$ cat config.mk
export PLATFORM = asap7
export DESIGN_NAME = phy_rx
export DESIGN_NICKNAME = d
export VERILOG_FILES = /design/src/rtl/phy_rx.sv
export SDC_FILE = /design/constraint.sdc
export NUM_CORES = 1
export LEC_CHECK = 0
export CORE_MARGIN = 1
export CORE_UTILIZATION = 50
export CORNER = BC
export DETAILED_ROUTE_END_ITERATION = 10
export DONT_BUFFER_PORTS = 1
export PLACE_DENSITY_LB_ADDON = 0.15
export SLEW_MARGIN = 10
export SYNTH_ARGS = -nofsm -noshare
export SYNTH_HDL_FRONTEND = slang
export SYNTH_SLANG_ARGS = --single-unit
$ cat constraint.sdc
# times in ps, capacitances in fF
create_clock -name clk_32f -period 240 [get_ports clk_32f]
set_input_delay 24 -clock clk_32f [delete_from_list [all_inputs] [get_ports clk_32f]]
set_output_delay 24 -clock clk_32f [all_outputs]
set_load 5 [all_outputs]
$ cat src/rtl/phy_rx.sv
// -----------------------------------------------------------------------------
// phy_rx : two-lane serial receiver with comma alignment and word unstriping.
//
// Each lane shifts in one bit per clk_32f edge (MSB first), hunts for the
// COM_BYTE comma, confirms alignment with SYNC_COUNT consecutive on-boundary
// commas, then packs non-comma bytes into 32-bit words (first byte -> [31:24]).
// Finished words go into a 2-entry per-lane buffer. The unstriper drains the
// buffers in strict lane 0, lane 1, lane 0, ... order and presents one word per
// valid_out pulse.
//
// Optional feature macro: PHY_RX_ERR_CNT_EN
//   When defined, the err_count port and a saturating error counter exist.
//   The counter advances on partial-word discard (comma arriving mid-word) and
//   on buffer overflow (word dropped). Without the macro the port is absent
//   and data behaviour is unchanged.
//
// Parameters
//   COM_BYTE    comma / idle character (default 8'hBC)
//   SYNC_COUNT  consecutive aligned commas needed to reach ACTIVE (default 4)
//
// Ports
//   clk_32f      in   1  bit clock, one serial bit per lane per rising edge
//   reset_L      in   1  asynchronous active-low reset
//   serial_in_0  in   1  lane 0 serial stream, MSB first
//   serial_in_1  in   1  lane 1 serial stream, MSB first
//   err_count    out  8  saturating error count (PHY_RX_ERR_CNT_EN only)
//   data_out     out 32  last reassembled word, held between valid pulses
//   valid_out    out  1  one-cycle pulse per new word on data_out
//   active_out   out  1  high while both lanes are ACTIVE
// -----------------------------------------------------------------------------
module phy_rx #(
  parameter logic [7:0] COM_BYTE   = 8'hBC,
  parameter int         SYNC_COUNT = 4
) (
  input  logic        clk_32f,
  input  logic        reset_L,
  input  logic        serial_in_0,
  input  logic        serial_in_1,
`ifdef PHY_RX_ERR_CNT_EN
  output logic [7:0]  err_count,
`endif
  output logic [31:0] data_out,
  output logic        valid_out,
  output logic        active_out
);

  typedef enum logic [1:0] {
    SEARCH  = 2'd0,
    SYNCING = 2'd1,
    ACTIVE  = 2'd2
  } lane_state_e;

  // Comma counter just wide enough to hold SYNC_COUNT.
  localparam int CW = (SYNC_COUNT > 1) ? $clog2(SYNC_COUNT + 1) : 1;
  localparam logic [CW-1:0] SYNC_TGT = CW'(SYNC_COUNT);
  // With a single required comma the first match already completes alignment.
  localparam lane_state_e FIRST_COM_STATE = (SYNC_COUNT > 1) ? SYNCING : ACTIVE;

  // Per-edge lane view
  logic          ser_s       [2];
  logic [7:0]    byte_s      [2];
  logic          boundary_s  [2];
  logic          is_com_s    [2];
  logic          word_done_s [2];
  logic [31:0]   word_s      [2];
  logic          pop_s       [2];
  logic          wr_en_s     [2];

  // Lane receiver state
  lane_state_e   state_q [2];
  lane_state_e   state_d [2];
  logic [7:0]    sr_q    [2];
  logic [7:0]    sr_d    [2];
  logic [2:0]    bit_q   [2];
  logic [2:0]    bit_d   [2];
  logic [CW-1:0] comma_q [2];
  logic [CW-1:0] comma_d [2];
  logic [1:0]    idx_q   [2];
  logic [1:0]    idx_d   [2];
  logic [23:0]   acc_q   [2];
  logic [23:0]   acc_d   [2];

  // Per-lane 2-entry word buffer
  logic [31:0]   mem_q [2][2];
  logic [31:0]   mem_d [2][2];
  logic          wr_q  [2];
  logic          wr_d  [2];
  logic          rd_q  [2];
  logic          rd_d  [2];
  logic [1:0]    cnt_q [2];
  logic [1:0]    cnt_d [2];

  // Unstriper / output stage
  logic          exp_q;
  logic          exp_d;
  logic [31:0]   data_q;
  logic [31:0]   data_d;
  logic          valid_q;
  logic          valid_d;
  logic          active_q;
  logic          active_d;
  logic          pop_any_s;
  logic [31:0]   head_s;

  // Byte seen this edge, boundary flag and comma detect for each lane.
  always_comb begin
    ser_s[0] = serial_in_0;
    ser_s[1] = serial_in_1;
    for (int l = 0; l < 2; l++) begin
      byte_s[l]     = {sr_q[l][6:0], ser_s[l]};
      boundary_s[l] = (bit_q[l] == 3'd7);
      is_com_s[l]   = (byte_s[l] == COM_BYTE);
    end
  end

  // Lane alignment FSM and byte-to-word packing.
  always_comb begin
    for (int l = 0; l < 2; l++) begin
      state_d[l]     = state_q[l];
      sr_d[l]        = byte_s[l];
      bit_d[l]       = bit_q[l] + 3'd1;
      comma_d[l]     = comma_q[l];
      idx_d[l]       = idx_q[l];
      acc_d[l]       = acc_q[l];
      word_done_s[l] = 1'b0;
      word_s[l]      = {acc_q[l], byte_s[l]};
      case (state_q[l])
        SEARCH: begin
          // Bit-by-bit hunt; a match defines the byte grid from here on.
          if (is_com_s[l]) begin
            bit_d[l]   = 3'd0;
            comma_d[l] = CW'(1);
            state_d[l] = FIRST_COM_STATE;
          end else begin
            state_d[l] = SEARCH;
          end
        end
        SYNCING: begin
          if (boundary_s[l] && is_com_s[l]) begin
            comma_d[l] = comma_q[l] + CW'(1);
            if ((comma_q[l] + CW'(1)) == SYNC_TGT) begin
              state_d[l] = ACTIVE;
            end else begin
              state_d[l] = SYNCING;
            end
          end else if (boundary_s[l]) begin
            comma_d[l] = {CW{1'b0}};
            state_d[l] = SEARCH;
          end else begin
            state_d[l] = SYNCING;
          end
        end
        ACTIVE: begin
          if (boundary_s[l] && is_com_s[l]) begin
            // Idle byte; any partially built word is abandoned.
            idx_d[l] = 2'd0;
          end else if (boundary_s[l]) begin
            acc_d[l] = {acc_q[l][15:0], byte_s[l]};
            if (idx_q[l] == 2'd3) begin
              word_done_s[l] = 1'b1;
              idx_d[l]       = 2'd0;
            end else begin
              idx_d[l] = idx_q[l] + 2'd1;
            end
          end else begin
            idx_d[l] = idx_q[l];
          end
        end
        default: begin
          state_d[l] = SEARCH;
        end
      endcase
    end
  end

  // Word buffers: pop for the expected lane, push completed words if room.
  always_comb begin
    for (int l = 0; l < 2; l++) begin
      mem_d[l][0] = mem_q[l][0];
      mem_d[l][1] = mem_q[l][1];
      pop_s[l]    = (exp_q == 1'(l)) && (cnt_q[l] != 2'd0);
      // A full buffer still accepts a word when it is popped on the same edge.
      wr_en_s[l]  = word_done_s[l] && ((cnt_q[l] != 2'd2) || pop_s[l]);
      if (wr_en_s[l]) begin
        mem_d[l][wr_q[l]] = word_s[l];
        wr_d[l]           = ~wr_q[l];
      end else begin
        wr_d[l] = wr_q[l];
      end
      if (pop_s[l]) begin
        rd_d[l] = ~rd_q[l];
      end else begin
        rd_d[l] = rd_q[l];
      end
      case ({wr_en_s[l], pop_s[l]})
        2'b10:   cnt_d[l] = cnt_q[l] + 2'd1;
        2'b01:   cnt_d[l] = cnt_q[l] - 2'd1;
        default: cnt_d[l] = cnt_q[l];
      endcase
    end
  end

  // Strict round-robin unstriper and output register next state.
  always_comb begin
    pop_any_s = pop_s[0] | pop_s[1];
    head_s    = exp_q ? mem_q[1][rd_q[1]] : mem_q[0][rd_q[0]];
    valid_d   = pop_any_s;
    active_d  = (state_q[0] == ACTIVE) && (state_q[1] == ACTIVE);
    if (pop_any_s) begin
      data_d = head_s;
      exp_d  = ~exp_q;
    end else begin
      data_d = data_q;
      exp_d  = exp_q;
    end
  end

  // Lane receiver and buffer state registers.
  always_ff @(posedge clk_32f or negedge reset_L) begin
    if (!reset_L) begin
      for (int l = 0; l < 2; l++) begin
        state_q[l]  <= SEARCH;
        sr_q[l]     <= 8'd0;
        bit_q[l]    <= 3'd0;
        comma_q[l]  <= {CW{1'b0}};
        idx_q[l]    <= 2'd0;
        acc_q[l]    <= 24'd0;
        mem_q[l][0] <= 32'd0;
        mem_q[l][1] <= 32'd0;
        wr_q[l]     <= 1'b0;
        rd_q[l]     <= 1'b0;
        cnt_q[l]    <= 2'd0;
      end
    end else begin
      for (int l = 0; l < 2; l++) begin
        state_q[l]  <= state_d[l];
        sr_q[l]     <= sr_d[l];
        bit_q[l]    <= bit_d[l];
        comma_q[l]  <= comma_d[l];
        idx_q[l]    <= idx_d[l];
        acc_q[l]    <= acc_d[l];
        mem_q[l][0] <= mem_d[l][0];
        mem_q[l][1] <= mem_d[l][1];
        wr_q[l]     <= wr_d[l];
        rd_q[l]     <= rd_d[l];
        cnt_q[l]    <= cnt_d[l];
      end
    end
  end

  // Unstriper pointer and registered outputs.
  always_ff @(posedge clk_32f or negedge reset_L) begin
    if (!reset_L) begin
      exp_q    <= 1'b0;
      data_q   <= 32'd0;
      valid_q  <= 1'b0;
      active_q <= 1'b0;
    end else begin
      exp_q    <= exp_d;
      data_q   <= data_d;
      valid_q  <= valid_d;
      active_q <= active_d;
    end
  end

  assign data_out   = data_q;
  assign valid_out  = valid_q;
  assign active_out = active_q;

`ifdef PHY_RX_ERR_CNT_EN
  logic       err_ev_s [2];
  logic [1:0] err_inc_s;
  logic [8:0] err_sum_s;
  logic [7:0] err_q;
  logic [7:0] err_d;

  // Error events per lane (partial discard or dropped word), saturating sum.
  always_comb begin
    for (int l = 0; l < 2; l++) begin
      err_ev_s[l] = (state_q[l] == ACTIVE) && boundary_s[l] &&
                    ((is_com_s[l] && (idx_q[l] != 2'd0)) ||
                     (word_done_s[l] && !wr_en_s[l]));
    end
    err_inc_s = {1'b0, err_ev_s[0]} + {1'b0, err_ev_s[1]};
    err_sum_s = {1'b0, err_q} + {7'd0, err_inc_s};
    if (err_sum_s[8]) begin
      err_d = 8'hFF;
    end else begin
      err_d = err_sum_s[7:0];
    end
  end

  // Error counter register.
  always_ff @(posedge clk_32f or negedge reset_L) begin
    if (!reset_L) begin
      err_q <= 8'd0;
    end else begin
      err_q <= err_d;
    end
  end

  assign err_count = err_q;
`endif

endmodule

After elaboration in Yosys (flattened, before gate mapping)
Index checks and enable logic that the tools add are counted.

Shift-type cells: 0. Bitwise gates (word level): 12. Equality and inequality tests: 22. Add/subtract/negate cells: 10. Mux-type cells: 51. $lt $le $gt $ge: 6. Div/mod/pow operators: 0. $mul: 0. Reductions and logical operators: 27.

Operator list (number): 2-to-1 mux 32 bit (9); bitwise mux 64 bit (2); demux 32 bit (select 1 bit) (2); 2-to-1 mux 3 bit (10); 2-to-1 mux 2 bit (10); == test 8 bit, second input constant (2); nonzero test 2 bit (8); adder 3 x 1 -> 3 bit, second input constant (4); == test 2 bit, second input constant (6); == test 3 bit, second input constant (4); 2-to-1 mux 1 bit (12); one-hot mux 2 bit (3 select lines) (2); one-hot mux 3 bit (2 select lines) (2); AND reduction 3 bit (4); logical AND 1 bit (9); adder 2 x 1 -> 2 bit, second input constant (4); == test 2 x 1 -> 1 bit, second input constant (4); greater-or-equal comparator 2 bit, second input constant (4); != test 2 bit, second input constant (4); NOT 1 -> 2 bit (4); one-hot mux 2 bit (2 select lines) (2); NOT 1 bit (7); != test 3 bit, second input constant (2); zero test 2 bit (2); other kinds (5) (9).

Memory bits (writable): 0. Memory bits (read-only): 0. Output and inout port bits: 34. Memories: 0. Bits in latches: 0. Logic and storage cells: 154. Flip-flop bits (word level): 253.

Logic depth before layout (Yosys ltp)
Gate-level depths: netlist of run 1.

Depth after elaboration: 8. Depth in mapped cells: 7. Depth with buffers taken out: 5.

Least setup slack after synthesis of run 1
OpenSTA, ideal clock, no wires.

Path kind: register to register. Start: register bit_q[3] (netlist bit). End: register mem_q[79] (netlist bit). Setup time: 15.2 ps. Clock period less this slack: 209.6 ps. Setup slack: 30.4 ps. Buffers on the path: 2. Stages on the path, launching flop included: 8. Arrival time: 194.4 ps. Path through: DFFASRHQNx1 > NOR3x1 > AND3x1 > OA211x2 > BUFx6f > BUFx3 > AND3x1 > AOI21x1.

Cells in the longest elaborated chain, start to end: 5. Elaborated cells on any way between the ends: 6.

Ends and longest elaborated chain: from (decl) (line 74) `logic [2:0] bit_q [2];`; from (signal, indexed assignment) (line 238) `bit_q[l] <= bit_d[l];`; == test 3 bit * (line 111) `boundary_s[l] = (bit_q[l] == 3'd7);`; 2-to-1 mux 1 bit or logical AND 1 bit (tied branches) (line 157, 154); 2-to-1 mux 1 bit * (line 154) `if (boundary_s[l] && is_com_s[l]) begin`; 2-to-1 mux 1 bit * (line 127) `case (state_q[l])`; logical AND 1 bit * (line 183) `wr_en_s[l] = word_done_s[l] && ((cnt_q[l] != 2'd2) || pop_s[l]);`; to (signal, indexed assignment) (line 242) `mem_q[l][0] <= mem_d[l][0];`; to (signal, indexed assignment) (line 243) `mem_q[l][1] <= mem_d[l][1];`; to (decl) (line 84) `logic [31:0] mem_q [2][2];`.

Mark *: on every way between the ends. The rest lies on a longest branch, timed or not. A chain may end at the register's enable or synchronous reset.

Worst setup path after layout of run 1
Start: register idx_q[3] (netlist bit). End: register mem_q[89] (netlist bit).

Cells in the longest elaborated chain, start to end: 6.

Ends and longest elaborated chain: from (decl) (line 78) `logic [1:0] idx_q [2];`; from (signal, indexed assignment) (line 240) `idx_q[l] <= idx_d[l];`; == test 2 bit (line 159) `if (idx_q[l] == 2'd3) begin`; 2-to-1 mux 1 bit (line 159); 2-to-1 mux 1 bit (line 157) `end else if (boundary_s[l]) begin`; 2-to-1 mux 1 bit (line 154); 2-to-1 mux 1 bit (line 127); logical AND 1 bit (line 183).

No other way between the ends.

==> run_results.csv, run 1 <==
group,metric,value,unit
outcome,status,"finished clean",
routing,drc,0,
worst_setup_path,timing.rr.start,"idx_q[3]$_DFFE_PN0P_",
floorplanning,start_util,50.5,%
power,p_leak,112,nW
sta,period_share,98.0,%
cts,cts_tree,"built",
cells_and_area,nets,1406,
sta,fin_worst_skew,5.59,ps
global_route,grt_pass1_vias,9971,
sta,fmax,4250,MHz
placed_design,dp_hpwl,2.24,mm
cts,ctsRootBufferMaster,"BUFx4",
floorplanning,die_area,431,µm²
sta,period_needed,235,ps
yosys,yosysWarnings,1,
cts,post-cts-setup-buffer-count,0,
global_route,grtUsageTotal,9.53,%
cts,cts_buffer_depth,3,
worst_hold_path,hold_path.class,"in -> reg",
routing,dr_wl_m3,1.71,mm
cts,hold_buffers,16,
global_route,grt_busiest_layer,"M2",
sta,hold_viol,0,
cells_and_area,areaGrowthSynthToFinish,13.3,%
routing,finalWirelength,3.41,mm
sta,relSlewSlack,24.6,%
worst_setup_path,cp-start-kind,"flop",
worst_setup_path,r2r_slack,5,ps
sta,setup_tns,0,ps
worst_setup_path,required,297,ps
routing,via_count,11400,
global_route,grt_start_max_net_pins,253,
floorplanning,rows,69,
cts,numCtsBuffers,29,
yosys,syn_area_per_cell,0.156,µm²
cts,htreeDepth,1,
cells_and_area,drive_gt1_share,22.0,%
worst_setup_path,cp-end-kind,"flop",
yosys,ys_seq_area_share,54.5,%
routing,firstDrtPassIters,4,
placed_design,port_buffers,0,
global_route,overflow,0,
worst_hold_path,min_from,"serial_in_0",
routing,wl_m2,1.36,mm
routing,drt_iter0_markers,384,
cells_and_area,layout_common_cells,"DFFASRHQNx1 (253), TIEHIx1 (253), AOI21x1 (152), AND3x1 (130), INVx1 (126)",
sta,setup_violations,0,
routing,wl_per_cell,2.18,µm
sta,rsz0062_at_grt,"no",
flow_run,cap_violations,0,
yosys,ys_types,33,
cts,clk_pin_slew,12,ps
routing,ant_nets,0,
cts,cts.sinks,253,
sta,tightest_slew,241,ps
worst_setup_path,worstSetupPathType,"reg -> reg",
worst_setup_path,cp.arrival,293,ps
cts,clock_latency,75,ps
floorplanning,ios,38,
yosys,synth_cells,1127,
placed_design,gp_congestion,0.547,
power,ir_drop,4.44,mV
routing,routed-wl-m4,279,µm
floorplanning,coreArea,348,µm²
worst_setup_path,cp_max_fo,24,
worst_setup_path,crit_start,"idx_q[3]$_DFFE_PN0P_",
global_route,use_m2,24.5,%
global_route,m4_usage,1.61,%
sta,fin_hold_ws,4.61,ps
routing,via_per_inst,7.29,
sta,finalMaxSlewViolations,0,
floorplanning,dieWidth,20.8,µm
power,pwr_density_cell,14700,nW/µm²
floorplanning,die_h,20.8,µm
yosys,syn_area,176,µm²
yosys,ys_seq_elements,253,
global_route,grt_util_m3,19.3,%
cells_and_area,antenna_cells,0,
global_route,grt_pass1_wl,5.37,mm
[power breakdown]
part           switching (mW)  internal, mW
sequential             0.0609          1.35
clock                   0.548         0.782
combinational           0.121        0.0644
[layer usage]
layer / part of all wire, % / up-vias
M7: 0 / -
M6: 0 / 0
M5: 1.8 / 0
M4: 8.2 / 47
M3: 50 / 596
M2: 40 / 6640
M1: - / 4088
[stage by stage]
stage / instance area (µm²) / cells / setup slack (ps) / total power, mW / utilization (%)
finish: 199 / 1559 / 4.74 / 2.93 / 57.2
CTS: 198 / 1554 / 11.7 / 2.94 / 56.9
detailed placement: 189 / 1488 / 15.6 / 1.58 / 54.4
floorplan: 187 / 1379 / 30.4 / 1.57 / -
global placement: 189 / 1488 / 17.7 / 1.58 / 54.4
global route: 199 / 1559 / 4.03 / 3.01 / 57.2
[flip-flops by register name, summed over array words and instances (netlist names), 2 cells and up]
| signal | cells |
|---|---|
| idx_q | 4 |
| data_out | 32 |
| cnt_q | 4 |
| mem_q | 128 |
| acc_q | 48 |
| bit_q | 6 |
| state_q | 4 |
| rd_q | 2 |
| byte_s | 14 |
| comma_q | 6 |
| wr_q | 2 |
[final timing paths]
kind	to	cells after the start
worst max-delay path	mem_q[89]$_DFFE_PN0P_	6
min in group asynchronous	bit_q[2]$_DFF_PN0_	6
worst max register to register	mem_q[89]$_DFFE_PN0P_	6
worst min-delay path	byte_s[9]$_DFF_PN0_	5
max in group asynchronous	mem_q[120]$_DFFE_PN0P_	8
worst min register to register	mem_q[88]$_DFFE_PN0P_	1
[kinds of logic (layout without fill, tap and decap cells)]
logic type	count (synthesis)	count (layout)	synth area share, %
and+or+nand+nor	340	340	17.3
AOI/OAI and AO/OA	320	320	20.6
DFF	253	253	54.5
buffers and inverters	207	249	7.03
other	1	253	0.0249
xor gates and xnor gates	6	6	0.547
[worst max-delay path: stages, from the launching register on]
cell and delay, ps:
DFFASRHQNx1 51, NOR2x1 21, OA31x2 24, OA211x2 44, BUFx6f 26, AND3x1 22, AOI21x1 9
[area by class of cell]
| cell class | instances | area [µm²] |
|---|---|---|
| multi-input combinational | 666 | 67.5 |
| clock buffer | 50 | 7.52 |
| tap | 138 | 4.02 |
| timing repair buffer | 69 | 7.38 |
| fill | 1910 | 149 |
| inverter | 130 | 5.74 |
| sequential | 253 | 95.9 |
| tie | 253 | 11.1 |
[synthesized netlist by cell type, drive strengths merged]
cell	number	area share, %
DFFASRHQN	253	55
AOI21	152	10
AND3	130	6.5
INV	130	3.3
NAND2	92	4.7
BUF	77	3.8
OA211	67	4.4
OA21	60	3.5
OR3	44	2.2
AND2	43	2.1
AO21	21	1.0
NOR2	10	0.50
OAI21	10	0.66
OR2	7	0.35
OR4	7	0.42
AND4	3	0.17
AO32	3	0.20
OAI22	3	0.25
XNOR2	3	0.27
XOR2	3	0.27
NOR3	2	0.18
OA31	2	0.25
AOI221	1	0.12
AOI22	1	0.083
NAND3	1	0.091
OR5	1	0.066
TIEHI	1	0.025
Note: power is estimated with default switching activity, not from simulation.
==> run 2: changes to the inputs <==
Clock period 240 ps to 259 ps, I/O delays scaled along.
==> run 2 against run 1 <==
Net effect:
- sequential share of layout area rose by 0.52 points
- sequential cell count unchanged
- fmax shrank 3.5%
- routed wire length shrank 0.44%
- final cell count shrank 1.1%
- core utilization shrank 0.61 points
- hold slack worse by 2.2 ps
- worst setup slack better by 11 ps
- critical endpoint is now mem_q[113]$_DFFE_PN0P_
==> run_results.csv, run 2 (synthesis results as in run 1) <==
group,metric,value,unit
outcome,status,"finished clean",
routing,wl_per_cell,2.20,µm
cts,hold_buffers,14,
cells_and_area,antenna_cells,0,
power,switchingPower,0.680,mW
sta,setup_violations,0,
power,internal_power,2.00,mW
power,totalPowerFinal,2.68,mW
cells_and_area,utilization,56.6,%
sta,rsz0062_at_grt,"no",
power,seqPwrFrac,49.1,%
sta,tightest_slew,226,ps
placed_design,gp_congestion,0.562,
worst_hold_path,hold_path.class,"in -> async",
sta,relSlewSlack,29.5,%
global_route,grt_pass1_vias,9670,
floorplanning,coreArea,348,µm²
placed_design,place_ws,26.6,ps
cts,ctsRootBufferMaster,"BUFx4",
sta,fin_hold_ws,2.43,ps
routing,wl_m2,1.34,mm
cts,htreeDepth,1,
worst_setup_path,cp-end-kind,"flop",
global_route,grtUsageTotal,9.40,%
worst_setup_path,required,315,ps
worst_setup_path,cp_max_fo,28,
sta,hold_viol,0,
worst_setup_path,worstSetupPathType,"reg -> reg",
placed_design,port_buffers,0,
power,ir_drop,3.53,mV
cells_and_area,nets,1389,
sta,fin_worst_skew,7.07,ps
routing,drt_iter0_markers,320,
floorplanning,die_h,20.8,µm
floorplanning,die_area,431,µm²
cts,cts_buffer_depth,3,
routing,finalWirelength,3.39,mm
worst_setup_path,cp-start-kind,"flop",
global_route,overflow,0,
global_route,grt_pass1_wl,5.29,mm
power,p_leak,109,nW
routing,via_count,11100,
sta,finalMaxSlewViolations,0,
floorplanning,start_util,50.5,%
worst_setup_path,r2r_slack,15,ps
cells_and_area,largest_reg_flops,128,
placed_design,dpl_cell_area,188,µm²
cts,post-cts-setup-buffer-count,0,
routing,drc,0,
placed_design,dpl.cell_count,1472,
cells_and_area,finalNonFillerCells,1542,
floorplanning,rows,69,
sta,period_needed,244,ps
floorplanning,dieWidth,20.8,µm
routing,firstDrtPassIters,4,
cts,numCtsBuffers,29,
power,switching_share,25.4,%
sta,setup_tns,0,ps
cells_and_area,top_register,"mem_q",
routing,dr_wl_m3,1.71,mm
flow_run,cap_violations,0,
cells_and_area,areaGrowthSynthToFinish,12.1,%
sta,setup_ws,15.3,ps
floorplanning,ios,38,
power,combPwrFrac,6.3,%
cells_and_area,drive_gt1_share,21.1,%
power,pwr_density_cell,13600,nW/µm²
worst_setup_path,cp.arrival,299,ps
routing,via_per_inst,7.23,
placed_design,dp_hpwl,2.19,mm
global_route,grt_start_max_net_pins,254,
cells_and_area,layout_common_cells,"DFFASRHQNx1 (253), TIEHIx1 (253), AOI21x1 (152), AND3x1 (130), INVx1 (126)",
cts,cts.sinks,253,
routing,ant_nets,0,
cts,cts_tree,"built",
cts,clk_pin_slew,13,ps
cells_and_area,fillerInstances,1816,
sta,fmax,4100,MHz
cells_and_area,design_area,197,µm²
cts,clock_latency,75,ps
sta,period_share,94.1,%
routing,routed-wl-m4,289,µm
power,clockPowerShare,44.7,%
run 2: power groups by stage:
| stage | registers [mW] | clock network [mW] | logic [mW] |
|---|---|---|---|
| global route | 1.32 | 1.26 | 0.179 |
| floorplan | 1.33 | 0 | 0.120 |
| CTS | 1.32 | 1.21 | 0.162 |
| global placement | 1.34 | 0 | 0.126 |
| finish | 1.31 | 1.20 | 0.168 |
| detailed placement | 1.34 | 0 | 0.127 |
run 2: cell type report:
class / instances / area (µm²) / share of cell area, %
Multi-Input combinational cell: 666 / 67.5 / 34.3
Clock buffer: 49 / 7.14 / 3.63
Tap cell: 138 / 4.02 / 2.04
Tie cell: 253 / 11.1 / 5.62
Timing Repair Buffer: 52 / 5.55 / 2.82
Sequential cell: 253 / 95.9 / 48.7
Inverter: 130 / 5.74 / 2.92
Clock inverter: 1 / 0.0729 / 0.0370
run 2: worst paths after layout:
path	start	endpoint	cells past startpoint
min reg2reg	byte_s[9]$_DFF_PN0_	byte_s[10]$_DFF_PN0_	1
max reg2reg	idx_q[2]$_DFFE_PN0P_	mem_q[113]$_DFFE_PN0P_	6
min in group clk_32f	serial_in_1	byte_s[1]$_DFF_PN0_	5
max in group asynchronous	reset_L	mem_q[46]$_DFFE_PN0P_	7
max	idx_q[2]$_DFFE_PN0P_	mem_q[113]$_DFFE_PN0P_	6
min	reset_L	data_out[2]$_DFFE_PN0P_	5
run 2: routing by layer:
layer  GRT usage [%]  up-vias  share of wire (%)
M7                 0        -                  0
M6                 0        0                  0
M5              1.24        2                1.6
M4              1.80       51                8.5
M3              19.3      559                 50
M2              23.7     6475                 39
M1                 -     4054                  -
run 2: worst max-delay path, stage by stage (launching register included):
cell and delay [ps]:
DFFASRHQNx1 57, NOR2x1 24, OA31x2 27, OA211x2 41, BUFx3 34, AND3x1 24, AOI21x1 10
==> run 3: changes to the inputs <==
Settings changed: CORE_UTILIZATION 50 to 44.
==> run 3 against run 2 <==
Net effect:
- routed wire length up 3.4%
- die area up 12%
- non-clock buffer count down 1
- register-to-register slack better by 3 ps
- first-iteration DRC count down 12%
==> run_results.csv, run 3 (synthesis results as in run 1) <==
group,metric,value,unit
worst_setup_path,worstSetupPathType,"reg -> reg",
global_route,grt_pass1_vias,9766,
routing,finalWirelength,3.51,mm
global_route,grtUsageTotal,8.71,%
global_route,overflow,0,
cells_and_area,areaGrowthSynthToFinish,12.8,%
cells_and_area,drive_gt1_share,21.4,%
placed_design,port_buffers,0,
worst_setup_path,crit_path_top_delay_cell,"DFFASRHQNx1",
cells_and_area,top_register,"mem_q",
worst_setup_path,path_cells,"NOR3x1, AND3x1, OA211x2, BUFx3, AND3x1, AOI21x1",
placed_design,dp_hpwl,2.21,mm
routing,firstDrtPassIters,3,
power,pwr_density_cell,14100,nW/µm²
routing,wl_per_cell,2.26,µm
worst_setup_path,cp_max_fo,28,
routing,via_per_inst,7.18,
worst_setup_path,worstReg2RegEnd,"mem_q[82]$_DFFE_PN0P_",
cells_and_area,nets,1389,
worst_setup_path,crit_buf_inv,1,
cells_and_area,largest_reg_flops,128,
global_route,grt_pass1_wl,5.43,mm
routing,drt_iter0_markers,282,
power,p_leak,109,nW
outcome,status,"finished clean",
power,internal_power,2.10,mW
cells_and_area,antenna_cells,0,
worst_setup_path,r2r_cells,6,
worst_setup_path,timing.rr.start,"bit_q[3]$_DFF_PN0_",
routing,drc,0,
cts,clk_pin_slew,12,ps
sta,fin_worst_skew,6.38,ps
cells_and_area,layout_common_cells,"DFFASRHQNx1 (253), TIEHIx1 (253), AOI21x1 (152), AND3x1 (130), INVx1 (126)",
power,ir_drop,5.46,mV
sta,fmax,4150,MHz
worst_setup_path,cp-end-kind,"flop",
floorplanning,rows,73,
worst_setup_path,cp.arrival,299,ps
worst_setup_path,cp.depth,6,
worst_setup_path,cp-endpoint,"mem_q[82]$_DFFE_PN0P_",
floorplanning,dieWidth,22.0,µm
worst_setup_path,worst_path_largest_cell_delay,57,ps
worst_setup_path,cp_top_family,"simple AND/OR/NAND/NOR gates",
worst_setup_path,crit_top_cell,"AND3x1",
cts,cts.sinks,253,
power,switchingPower,0.698,mW
sta,period_needed,241,ps
cts,numCtsBuffers,30,
sta,setup_tns,0,ps
floorplanning,coreArea,393,µm²
sta,relSlewSlack,33.6,%
power,switching_share,24.9,%
sta,fin_hold_ws,13.4,ps
cts,ctsRootBufferMaster,"BUFx4",
power,clockPowerShare,47.1,%
sta,finalMaxSlewViolations,0,
cells_and_area,utilization,50.5,%
worst_setup_path,cp-start-kind,"flop",
floorplanning,die_area,484,µm²
sta,tightest_slew,212,ps
sta,rsz0062_at_grt,"no",
routing,via_count,11200,
routing,ant_nets,0,
floorplanning,start_util,44.8,%
floorplanning,ios,38,
power,combPwrFrac,6.0,%
cells_and_area,fillerInstances,2056,
worst_setup_path,crit_start,"bit_q[3]$_DFF_PN0_",
placed_design,gp_congestion,0.553,
cts,cts_buffer_depth,3,
sta,hold_viol,0,
worst_setup_path,r2r_slack,18,ps
cts,htreeDepth,1,
global_route,grt_start_max_net_pins,254,
worst_hold_path,hold_path.class,"in -> async",
cts,clock_latency,77,ps
sta,setup_violations,0,
flow_run,cap_violations,0,
cts,cts_tree,"built",
worst_setup_path,required,317,ps
power,seqPwrFrac,46.9,%
sta,period_share,93.1,%
floorplanning,die_h,22.0,µm
[run 3: routing by layer]
| metal | GRT usage (%) | routed length, µm |
|---|---|---|
| M7 | 0 | 0 |
| M4 | 2.00 | 269 |
| M5 | 1.31 | 64 |
| M6 | 0 | 0 |
| M3 | 17.2 | 1740 |
| M2 | 22.3 | 1440 |
[run 3: worst register-to-register path: stages, from the launching register on]
cell,delay [ps]
DFFASRHQNx1,57
NOR3x1,21
AND3x1,28
OA211x2,42
BUFx3,29
AND3x1,37
AOI21x1,10
[run 3: stage by stage]
stage                     power, mW  std cells  setup slack, ps  instance area (µm²)
after global routing           2.88       1555             13.1                  198
after CTS                      2.81       1547             23.0                  197
after detailed placement       1.47       1476             28.5                  188
after global placement         1.47       1476             32.2                  188
final                          2.80       1555             17.9                  198
after floorplan                1.45       1379             49.4                  187
[run 3: worst min-delay path by stage]
stage | start | to | slack, ps | cells past startpoint
6_report | reset_L | data_out[7]$_DFFE_PN0P_ | 13 | 6
5_1_grt | reset_L | data_out[7]$_DFFE_PN0P_ | 9 | 6
4_1_cts | serial_in_1 | byte_s[1]$_DFF_PN0_ | 0.5 | 5
3_5_place_dp | serial_in_0 | byte_s[9]$_DFF_PN0_ | 17 | 0
3_3_place_gp | serial_in_0 | byte_s[9]$_DFF_PN0_ | 17 | 0
2_1_floorplan | reset_L | acc_q[0]$_DFFE_PN0P_ | 9 | 0
[run 3: repair_timing]
action / 4_1_cts / 5_1_grt
endpoints found under the hold margin: 271 / 68
endpoints found under the setup margin: 0 / 0
setup buffers: 0 / 0
hold buffers: 15 / 6
[run 3: layout make-up]
type	count	area (µm²)	share of cell area [%]
clock inverters	1	0.102	0.0514
tie cells	253	11.1	5.58
flip-flops and latches	253	95.9	48.3
repair buffers	51	5.60	2.82
clock buffers	55	8.19	4.13
multi-input cells	666	67.5	34.0
well taps	146	4.26	2.15
inverters	130	5.74	2.90
[run 3: power groups by stage]
stage          Sequential (mW)  Clock, mW  Combinational [mW]
2_1_floorplan             1.33          0               0.120
3_3_place_gp              1.34          0               0.125
3_5_place_dp              1.34          0               0.127
4_1_cts                   1.32       1.33               0.162
5_1_grt                   1.32       1.39               0.180
6_report                  1.31       1.32               0.169
